### src/rtl/pc_sequencer_if.sv
// rtl/pc_sequencer_if.sv - redirect/stall request and fetch-control bundle for pc_sequencer
interface pc_sequencer_if #(
    parameter int CNT_W = 16
);
    logic              redirect_valid;
    logic [31:0]       redirect_pc;
    logic              stall;
    logic [31:0]       pc;
    logic              fd_flush;
    logic              dx_flush;
    logic              busy;
    logic [CNT_W-1:0]  redirect_count;

    modport master (
        output redirect_valid, redirect_pc, stall,
        input  pc, fd_flush, dx_flush, busy, redirect_count
    );

    modport slave (
        input  redirect_valid, redirect_pc, stall,
        output pc, fd_flush, dx_flush, busy, redirect_count
    );
endinterface

### src/rtl/pc_sequencer.sv
// rtl/pc_sequencer.sv - fetch PC sequencer with stall-deferred redirects and pipeline flush
module pc_sequencer #(
    parameter logic [31:0] RESET_PC     = 32'h0000_0000,
    parameter int          FLUSH_CYCLES = 2,
    parameter int          CNT_W        = 16
) (
    input  logic          clk,
    input  logic          rst_n,
    pc_sequencer_if.slave bus
);
    localparam logic [1:0] S_RUN   = 2'd0;
    localparam logic [1:0] S_PEND  = 2'd1;
    localparam logic [1:0] S_FLUSH = 2'd2;

    localparam logic [3:0]       FLUSH_LOAD = 4'(FLUSH_CYCLES);
    localparam logic [CNT_W-1:0] CNT_MAX    = '1;

    logic [1:0]       state_q, state_d;
    logic [31:0]      pc_q, pc_d;
    logic [31:0]      pend_q, pend_d;
    logic [3:0]       cd_q, cd_d;
    logic [CNT_W-1:0] cnt_q;
    logic             enter_flush;

    always_comb begin
        state_d     = state_q;
        pc_d        = pc_q;
        pend_d      = pend_q;
        cd_d        = cd_q;
        enter_flush = 1'b0;
        case (state_q)
            S_RUN: begin
                if (bus.stall) begin
                    if (bus.redirect_valid) begin
                        pend_d  = bus.redirect_pc;
                        state_d = S_PEND;
                    end
                end else if (bus.redirect_valid) begin
                    pc_d        = bus.redirect_pc;
                    enter_flush = 1'b1;
                end else begin
                    pc_d = pc_q + 32'd1;
                end
            end
            S_PEND: begin
                if (bus.stall) begin
                    if (bus.redirect_valid) begin
                        pend_d = bus.redirect_pc;
                    end
                end else begin
                    // A fresh request on the release cycle is younger than the pending one.
                    pc_d        = bus.redirect_valid ? bus.redirect_pc : pend_q;
                    enter_flush = 1'b1;
                end
            end
            S_FLUSH: begin
                // Redirects seen here come from wrong-path instructions and are dropped.
                if (!bus.stall) begin
                    pc_d = pc_q + 32'd1;
                    cd_d = cd_q - 4'd1;
                    if (cd_q == 4'd1) begin
                        state_d = S_RUN;
                    end
                end
            end
            default: state_d = S_RUN;
        endcase
        if (enter_flush) begin
            state_d = S_FLUSH;
            cd_d    = FLUSH_LOAD;
        end
    end

    always_ff @(posedge clk or negedge rst_n) begin
        if (!rst_n) begin
            state_q <= S_RUN;
            pc_q    <= RESET_PC;
            pend_q  <= 32'd0;
            cd_q    <= 4'd0;
            cnt_q   <= '0;
        end else begin
            state_q <= state_d;
            pc_q    <= pc_d;
            pend_q  <= pend_d;
            cd_q    <= cd_d;
            if (enter_flush && (cnt_q != CNT_MAX)) begin
                cnt_q <= cnt_q + 1'b1;
            end
        end
    end

    assign bus.pc             = pc_q;
    assign bus.fd_flush       = (state_q == S_FLUSH);
    assign bus.dx_flush       = (state_q == S_FLUSH);
    assign bus.busy           = (state_q == S_PEND) || (state_q == S_FLUSH);
    assign bus.redirect_count = cnt_q;
endmodule

### src/flat_wrapper.sv
// flat-port wrapper written by rule: the top's interface ports become plain ports
module pc_sequencer_flat 
#(
    parameter logic [31:0] RESET_PC     = 32'h0000_0000,
    parameter int          FLUSH_CYCLES = 2,
    parameter int          CNT_W        = 16
)
  (clk, rst_n, bus_redirect_valid, bus_redirect_pc, bus_stall, bus_pc, bus_fd_flush, bus_dx_flush, bus_busy, bus_redirect_count);
  pc_sequencer_if #(.CNT_W(CNT_W)) bus_i ();
  input  logic clk;
  input  logic rst_n;
  input wire logic [$bits(bus_i.redirect_valid)-1:0] bus_redirect_valid;
  input wire logic [$bits(bus_i.redirect_pc)-1:0] bus_redirect_pc;
  input wire logic [$bits(bus_i.stall)-1:0] bus_stall;
  output wire logic [$bits(bus_i.pc)-1:0] bus_pc;
  output wire logic [$bits(bus_i.fd_flush)-1:0] bus_fd_flush;
  output wire logic [$bits(bus_i.dx_flush)-1:0] bus_dx_flush;
  output wire logic [$bits(bus_i.busy)-1:0] bus_busy;
  output wire logic [$bits(bus_i.redirect_count)-1:0] bus_redirect_count;
  assign bus_i.redirect_valid = bus_redirect_valid;
  assign bus_i.redirect_pc = bus_redirect_pc;
  assign bus_i.stall = bus_stall;
  assign bus_pc = bus_i.pc;
  assign bus_fd_flush = bus_i.fd_flush;
  assign bus_dx_flush = bus_i.dx_flush;
  assign bus_busy = bus_i.busy;
  assign bus_redirect_count = bus_i.redirect_count;
  pc_sequencer #(.RESET_PC(RESET_PC), .FLUSH_CYCLES(FLUSH_CYCLES), .CNT_W(CNT_W)) u_core (.clk(clk), .rst_n(rst_n), .bus(bus_i));
endmodule
### config.mk
export PLATFORM = asap7
export DESIGN_NAME = pc_sequencer_flat
export DESIGN_NICKNAME = d
export VERILOG_FILES = /design/src/rtl/pc_sequencer_if.sv /design/src/rtl/pc_sequencer.sv /design/src/flat_wrapper.sv
export SDC_FILE = /design/constraint.sdc
export NUM_CORES = 1
export LEC_CHECK = 0
export ABC_AREA = 1
export BUFFER_PORTS_ARGS = -buffer_cell BUFx4_ASAP7_75t_R
export CORE_MARGIN = 1
export CORE_UTILIZATION = 48
export CORNER = TC
export CTS_BUF_LIST = BUFx8_ASAP7_75t_R
export DETAILED_ROUTE_END_ITERATION = 8
export PLACE_DENSITY_LB_ADDON = 0.3
export RECOVER_POWER = 50
export SKIP_LAST_GASP = 1
export SYNTH_ARGS = -nofsm -noshare
export SYNTH_HDL_FRONTEND = slang
export SYNTH_SLANG_ARGS = --single-unit
### constraint.sdc
# times in ps, capacitances in fF
create_clock -name clk -period 370 [get_ports clk]
set_clock_uncertainty 10 [all_clocks]
set_input_delay 18.5 -clock clk [delete_from_list [all_inputs] [get_ports clk]]
set_output_delay 18.5 -clock clk [all_outputs]
set_load 2 [all_outputs]
==> reports/metrics.cfg, run 1 <==
[outcome]
status=finished with violations
violations=max-slew violations

[floorplanning]
core_um2=179
io_pins=87
die_h_um=15.5
fp.dieW_um=15.5
initial_core_util_pct=49.3
rows=49
dieArea_um2=242

[timing]
finalSetupViolCount=0
whs_ps=2.91
fin_crit_sh_pct=88.5
tightest_slew_ps=413
relSlewSlack_pct=-28.9
setup_tns_ps=0
max_freq_mhz=3060
rsz0062_at_grt=false
maxSlewViolCount=87
finalHoldViolations=0
fin_crit_ps=327

[global_routing]
grt_pass1_wl_mm=2.89
gr-usage-all-layers_pct=9.19
grt_overflow_total=0
grt_max_degree=87
grt_pass1_vias=5881

[setup_path]
worstSetupPathType=reg2out
slowest_stage=DFFASRHQNx1
cp_max_fo=31
crit_arrival_ps=299
required_ps=342
cp_slowest_stage_delay_ps=81
critPathLaunchType=register
path_cells=INVx2 > NOR2x1 > BUFx6f > INVx1 > NAND2x1 > BUFx4
end_kind=output pin

[drt]
ant_nets=0
vias=6518
drt-initial-drc-count=173
wl_per_cell_um=1.88
avgViaCountPerCell=6.75
drc=0
firstDrtPassIters=4
wl_mm=1.82

[cts]
root_buffer=BUFx8
max-clock-path-buffers=2
cts_inserted_buffers=9
clk_pin_slew_ps=18
clock_sinks=86
tritoncts=built
ctsHtreeMaxLevel=3
clk_latency_ps=55
postCtsSetupBuffers=0

[logic_synthesis]
async_reset_ff_share_pct=100
synth_top_area_share_pct=37.0
synth_area_leaders=DFFASRHQNx1 37%, NOR2x1 10%, AO21x1 9.2%
avgSynthCellArea_um2=0.126
synthCells=700
synth-seq-area-share_pct=37.0
yosysUniqueCellTypes=31
synth_top_flop_cell=DFFASRHQNx1
yosysMostFrequentCell=NOR2x1
ys_seq_elements=86
syn_area_um2=88.1
yosys_warnings=1
synth_top_cells_by_count=105 x NOR2x1, 93 x AO21x1, 87 x INVx1
synth_area_leader_cell=DFFASRHQNx1

[layout]
fillCellCount=977
drive_above_1_share_pct=24.7
multi_input_area_um2=48.5
diodes=0
register_area_um2=32.6
area_delta_synth_final_pct=18.3
nets=899

[placement]
portBuffers=86
dp_hpwl_mm=1.36
routabilityCongestion=0.595

[power_and_ir_drop]
leakagePower_nw=72.7
irDropWorstVdd_uv=3700
p_per_area_nw_per_um2=15400

[hold_path]
hold_path_class=in2reg

[job]
maxCapViolCount=0

## registers in the layout, indices dropped and copies added (netlist names)
register / count
u_core.cd_q: 4
u_core.pend_q: 32
u_core.state_q: 2
u_core.bus.redirect_count: 16
u_core.bus.pc: 32
## cells by family (layout without fill, tap and decap cells)
logic type	after synthesis	in the layout	share of synthesized area, %
AND/OR/NAND/NOR	268	268	28.3
AO/OA/AOI/OAI	204	204	24.4
buffers and inverters	128	211	7.91
flip-flops	86	86	37.0
XOR/XNOR	13	13	2.37
other	1	86	0.0496
## worst max-delay path: cells and delay by family, from the launching register on
kind / cells / cell delay, ps
buffers and inverters: 4 / 123
AND/OR/NAND/NOR: 2 / 36
flip-flops: 1 / 81
## repair_timing
action | 4_1_cts | 5_1_grt
endpoints found under the hold margin | 17 | 0
hold buffers | 2 | 0
gates resized for setup | 0 | 0
## metal layers
layer / wire length [um] / GRT usage [%] / vias up
M1: - / - / 2514
M2: 698 / 22.8 / 3545
M3: 860 / 17.4 / 390
M4: 194 / 2.15 / 69
M5: 62 / 2.72 / 0
M6: 0 / 0 / 0
M7: 0 / 0 / -
## where the power goes
part	leakage (nW)	internal (mW)	switching, mW
combinational	55.2	0.397	0.438
sequential	14.8	0.439	0.141
clock	2.66	0.0896	0.103
## layout by cell type (no fill, tap or decap)
cell / instances
BUFx2: 4
XOR2x2: 13
OAI21x1: 28
AOI21x1: 36
NOR3x1: 1
BUFx6f: 2
BUFx4: 85
NOR2x1: 105
INVx4: 2
AND3x1: 14
NAND2x1: 59
NOR2x2: 6
AO221x1: 1
BUFx8: 9
AO21x2: 1
OAI22x1: 1
OA22x2: 1
AO32x1: 13
AND4x1: 5
NAND3x2: 1
OA211x2: 1
NAND2x2: 5
DFFASRHQNx1: 86
INVx2: 8
OR3x1: 17
AOI221x1: 2
INVx1: 89
BUFx3: 10
INVx8: 1
OA21x2: 16
AO21x1: 92
TIEHIx1: 86
AOI22x1: 12
INVx5: 1
AND2x2: 48
NAND3x1: 7
## final timing paths
check	cells after the start	slack [ps]	from	endpoint
max in group asynchronous	2	216	rst_n	u_core.bus.pc[1]
worst max-delay path	6	43	u_core.state_q[1]	bus_busy
worst min-delay path	3	3	bus_redirect_pc[9]	u_core.pend_q[9]
worst max register to register	9	47	u_core.bus.redirect_count[1]	u_core.bus.redirect_count[1]
min in group asynchronous	2	45	rst_n	u_core.bus.pc[18]
worst min register to register	1	46	u_core.pend_q[15]	u_core.pend_q[15]
## metrics by stage
| stage | utilization, % | std cells | cell area (um2) | power (mW) | setup WS [ps] |
|---|---|---|---|---|---|
| 4_1_cts | 58.4 | 966 | 104 | 1.61 | 43.3 |
| 2_1_floorplan | - | 785 | 91.8 | 1.23 | 63.9 |
| 5_1_grt | 58.4 | 966 | 104 | 1.67 | 30.4 |
| 3_5_place_dp | 57.1 | 948 | 102 | 1.42 | 45.1 |
| 3_3_place_gp | 57.1 | 948 | 102 | 1.42 | 49.7 |
| 6_report | 58.4 | 966 | 104 | 1.61 | 42.7 |
## cell type report
class	count	area share, %
Multi-Input combinational cell	485	46.5
Sequential cell	86	31.3
Timing Repair Buffer	101	9.72
Inverter	94	4.11
Tie cell	86	3.61
Tap cell	98	2.74
Clock buffer	9	1.51
Clock inverter	7	0.476
No activity file was read; power rests on OpenSTA's default activity.
==> run 2: changes to the inputs <==
- CORE_ASPECT_RATIO: not set -> 2
- SLEW_MARGIN: not set -> 20
==> run 2 against run 1 <==
The flow still finishes with violations (max-slew violations). Global-route usage increased by 0.67 points. Register-to-register slack worse by 3 ps. Sequential cell count stayed put. Sequential power is 1% higher. Clock-buffer cell count up 3. Largest power group unchanged. Die area rose by 1.4%. Highest routed layer unchanged. Maximum frequency is 0.54% higher.
==> reports/metrics.cfg, run 2 (same netlist as run 1, synthesis figures left out) <==
[drt]
wl_m2_um=615
avgViaCountPerCell=6.46
wl_m3_mm=1.11
drc=0
vias=6519
wl_per_cell_um=1.92
wl_mm=1.94
drt-initial-drc-count=118
firstDrtPassIters=3
ant_nets=0
wl_m4_um=158

[cts]
clk_pin_slew_ps=17
cts_inserted_buffers=9
postCtsSetupBuffers=0
ctsHtreeMaxLevel=3
clock_sinks=86
max-clock-path-buffers=2
root_buffer=BUFx8
cts_resized=0
clk_latency_ps=56
tritoncts=built
ctsHoldBuffers=3

[setup_path]
path_cells=INVx2 > NOR2x1 > OA21x2 > INVx2 > AND3x1 > OA21x2 > AO21x1
end_kind=register
worstRegToRegCells=7
timing.rr.start=u_core.state_q[1]
r2r_slack_ps=44
path_delay_family=compound AO/OA/AOI/OAI gates
cp_max_fo=16
r2r_end=u_core.bus.pc[2]
worstSetupPathType=reg2reg
crit_arrival_ps=354
cp_slowest_stage_delay_ps=81
required_ps=398
slowest_stage=DFFASRHQNx1
critPathLaunchType=register
critPathBufInv=2
cp_num_cells=7

[hold_path]
holdCritStartpoint=bus_redirect_pc[30]
hold_path_class=in2reg
hold-path-endpoint=u_core.bus.pc[30]
min_path_cells=4

[placement]
place_area_um2=103
dp.cells=991
portBuffers=86
dp_hpwl_mm=1.50
routabilityCongestion=0.574

[timing]
setup_tns_ps=0
fin_crit_sh_pct=88.0
finalSetupViolCount=0
finalHoldViolations=0
max_freq_mhz=3070
tightest_slew_ps=400
rsz0062_at_grt=false
relSlewSlack_pct=-25.0
fin_crit_ps=326
maxSlewViolCount=87

[global_routing]
grt_max_degree=87
grt_overflow_total=0
gr-usage-all-layers_pct=9.86
grt_pass1_vias=6196
grt_pass1_wl_mm=3.09

[floorplanning]
initial_core_util_pct=49.1
core_um2=180
fp.dieW_um=11.6
dieArea_um2=245
die_h_um=21.2
io_pins=87
rows=70

[outcome]
violations=max-slew violations
status=finished with violations

[power_and_ir_drop]
irDropWorstVdd_uv=4770
leakagePower_nw=73.1
switchingPower_uw=681
swShare_pct=41.8
power.internal_uw=948
pwr-share-clk_pct=12.9
p_seq_share_pct=36.0
pwr-share-comb_pct=51.2
p_per_area_nw_per_um2=15400

[layout]
nets=901
design_area_um2=106
drive_above_1_share_pct=24.9
fillCellCount=1032
final_common_cell=NOR2x1
area_delta_synth_final_pct=20.0
diodes=0
finalNonFillerCells=1009
final_cell_mix=105 x NOR2x1, 92 x AO21x1, 88 x INVx1

[job]
maxCapViolCount=0

## run 2: cell types whose count changed in the layout (fill, tap and decap cells not counted), sizes merged
cell / delta
INV: -4
BUF: +5
## run 2: area by class of cell
class                           instances  area [um2]  share of cell area [%]
Clock inverter                          3       0.219                   0.207
Tie cell                               86        3.76                    3.56
Clock buffer                           12        2.10                    1.99
Multi-Input combinational cell        485        48.5                    45.9
Tap cell                              140        4.08                    3.86
Sequential cell                        86        32.6                    30.8
Inverter                               94        4.29                    4.05
Timing Repair Buffer                  103        10.2                    9.64
## run 2: how the worst max path moves through the flow
stage | startpoint | endpoint | slack (ps)
2_1_floorplan | u_core.bus.redirect_count[1] | u_core.bus.redirect_count[9] | 64
3_3_place_gp | u_core.state_q[1] | u_core.bus.pc[2] | 50
3_5_place_dp | u_core.state_q[1] | u_core.bus.pc[2] | 47
4_1_cts | u_core.state_q[1] | u_core.bus.pc[2] | 45
5_1_grt | u_core.state_q[1] | u_core.bus.pc[2] | 35
6_report | u_core.state_q[1] | u_core.bus.pc[2] | 44
## run 2: metal layers
layer	global-route usage, %	vias up	part of all wire, %
M1	-	2517	-
M2	19.5	3598	32
M3	22.7	348	57
M4	2.46	56	8.1
M5	2.83	0	2.9
M6	0	0	0
M7	0	-	0
## run 2: power groups by stage
stage | combinational [mW] | sequential [mW] | clock, mW
after floorplan | 0.656 | 0.569 | 0
after global placement | 0.828 | 0.590 | 0
after detailed placement | 0.834 | 0.592 | 0
after CTS | 0.837 | 0.586 | 0.212
after global routing | 0.876 | 0.596 | 0.220
final | 0.834 | 0.586 | 0.209
## run 2: stage by stage
stage	utilization (%)	setup slack, ps	hold slack (ps)	power (mW)
2_1_floorplan	-	63.9	-12.7	1.23
3_3_place_gp	57.5	50.1	45.5	1.42
3_5_place_dp	57.5	47.2	46.7	1.43
4_1_cts	58.9	45.0	0.725	1.63
5_1_grt	58.9	35.5	0.908	1.69
6_report	58.9	44.5	2.69	1.63
## run 2: worst register-to-register path: cells and delay by family (launching register included)
family | cells | stage delay [ps]
compound gates | 3 | 87
buf+inv | 2 | 76
flops | 1 | 81
simple gates | 2 | 56
==> run 3: changes to the inputs <==
- PLACE_DENSITY: not set -> 0.82
- PLACE_DENSITY_LB_ADDON: 0.3 -> not set
==> run 3 against run 2 <==
The flow now finishes without violations. Worst setup slack gained 1.1 ps. Clock-buffer cell count is the same. Cell area grew 0.37%. Global-route usage shrank 0.13 points. Largest cell class unchanged. Via count grew 0.38%. Non-clock buffer count grew 3. Combinational power grew 0.7%. Hold slack lost 1.3 ps. Sequential power is essentially flat. Highest routed layer unchanged. Sequential cell count is the same. Register-to-register slack gained 4 ps. Wire length shrank 0.77%.
==> reports/metrics.cfg, run 3 (same netlist as run 1, synthesis figures left out) <==
[outcome]
status=completed

[layout]
final_common_cell=NOR2x1
final_cell_mix=105 x NOR2x1, 92 x AO21x1, 90 x INVx1
nets=904
drive_above_1_share_pct=25.0
diodes=0
area_delta_synth_final_pct=20.5

[cts]
tritoncts=built
ctsHtreeMaxLevel=3
cts_resized=0
clock_sinks=86
ctsHoldBuffers=2
postCtsSetupBuffers=0
cts_inserted_buffers=9
max-clock-path-buffers=2
clk_pin_slew_ps=19
root_buffer=BUFx8
clk_latency_ps=56

[setup_path]
slowest_stage=DFFASRHQNx1
critPathLaunchType=register
r2r_end=u_core.bus.pc[22]
path_cells=INVx2 > NOR2x1 > BUFx3 > INVx1 > NAND2x1 > BUFx4
cp_max_fo=13
required_ps=342
worstSetupPathType=reg2out
critPathBufInv=4
timing.rr.start=u_core.bus.pc[1]
path_delay_family=buffers and inverters
end_kind=output pin
crit_arrival_ps=296
worstRegToRegCells=8
r2r_slack_ps=48
cp_slowest_stage_delay_ps=82

[hold_path]
min_path_cells=3
hold-path-endpoint=u_core.pend_q[9]
hold_path_class=in2reg
holdCritStartpoint=bus_redirect_pc[9]

[floorplanning]
rows=70
fp.dieW_um=11.6
core_um2=180
dieArea_um2=245
initial_core_util_pct=49.1
io_pins=87
die_h_um=21.2

[drt]
wl_mm=1.93
ant_nets=0
vias=6544
avgViaCountPerCell=6.46
firstDrtPassIters=4
wl_per_cell_um=1.90
drt-initial-drc-count=200
drc=0

[global_routing]
grt_max_degree=87
grtUsagem4_pct=2.10
grt_pass1_vias=6250
busiest_layer=M3
grt_overflow_total=0
grt_pass1_wl_mm=3.08
gr-usage-m3_pct=22.5
gr-usage-all-layers_pct=9.72
m2_usage_pct=19.1

[placement]
dp_hpwl_mm=1.51
routabilityCongestion=0.584
place_ws_ps=54.1
portBuffers=86

[timing]
fin_crit_ps=324
max_freq_mhz=3080
tightest_slew_ps=184
layout_setup_ws_ps=45.6
finalSetupViolCount=0
fin_crit_sh_pct=87.7
relSlewSlack_pct=42.6
finalHoldViolations=0
rsz0062_at_grt=false
maxSlewViolCount=0
setup_tns_ps=0

[job]
maxCapViolCount=0

[power_and_ir_drop]
p_per_area_nw_per_um2=15400
leakagePower_nw=73.7
irDropWorstVdd_uv=4640

run 3: changes by cell type in the layout (fill, tap and decap cells not counted), sizes merged:
cell	change
BUF	+3
INV	+1
run 3: stage by stage:
stage          power, mW  instance area [um2]  hold WS [ps]  utilization [%]  cells
3_3_place_gp        1.42                  103          45.6             57.6    991
2_1_floorplan       1.23                 91.8         -12.7                -    785
3_5_place_dp        1.43                  103          46.6             57.6    991
5_1_grt             1.70                  106         0.700             59.1   1013
6_report            1.64                  106          1.43             59.1   1013
4_1_cts             1.64                  106         0.901             59.0   1009
run 3: how the worst max path moves through the flow:
| stage | start | end | slack [ps] | depth (start not counted) |
|---|---|---|---|---|
| floorplan | u_core.bus.redirect_count[1] | u_core.bus.redirect_count[9] | 64 | 9 |
| global placement | bus_redirect_valid | u_core.bus.redirect_count[6] | 54 | 8 |
| detailed placement | u_core.bus.redirect_count[1] | u_core.bus.redirect_count[9] | 54 | 9 |
| CTS | u_core.state_q[1] | bus_busy | 44 | 6 |
| global route | u_core.state_q[1] | bus_busy | 33 | 6 |
| finish | u_core.state_q[1] | bus_busy | 46 | 6 |
run 3: power breakdown:
part,leakage [nW],internal [mW],switching [mW]
combinational,55.7,0.399,0.441
clock,3.12,0.113,0.0973
sequential,14.8,0.438,0.148
run 3: area by class of cell:
| type | count | area [um2] |
|---|---|---|
| timing repair buffer | 106 | 10.5 |
| sequential | 86 | 32.6 |
| inverter | 94 | 4.29 |
| fill | 963 | 73.5 |
| clock buffer | 12 | 2.10 |
| multi-input combinational | 485 | 48.5 |
| clock inverter | 4 | 0.262 |
| tie | 86 | 3.76 |
| tap | 140 | 4.08 |
run 3: per-layer routing:
metal,vias to the layer above,routed length (um)
M5,0,70
M1,2524,-
M3,366,1110
M7,-,0
M6,0,0
M4,60,167
M2,3594,575
run 3: tightest hold or removal path, stage by stage:
cell	delay, ps
BUFx4	22
AO21x1	21
AO21x1	20
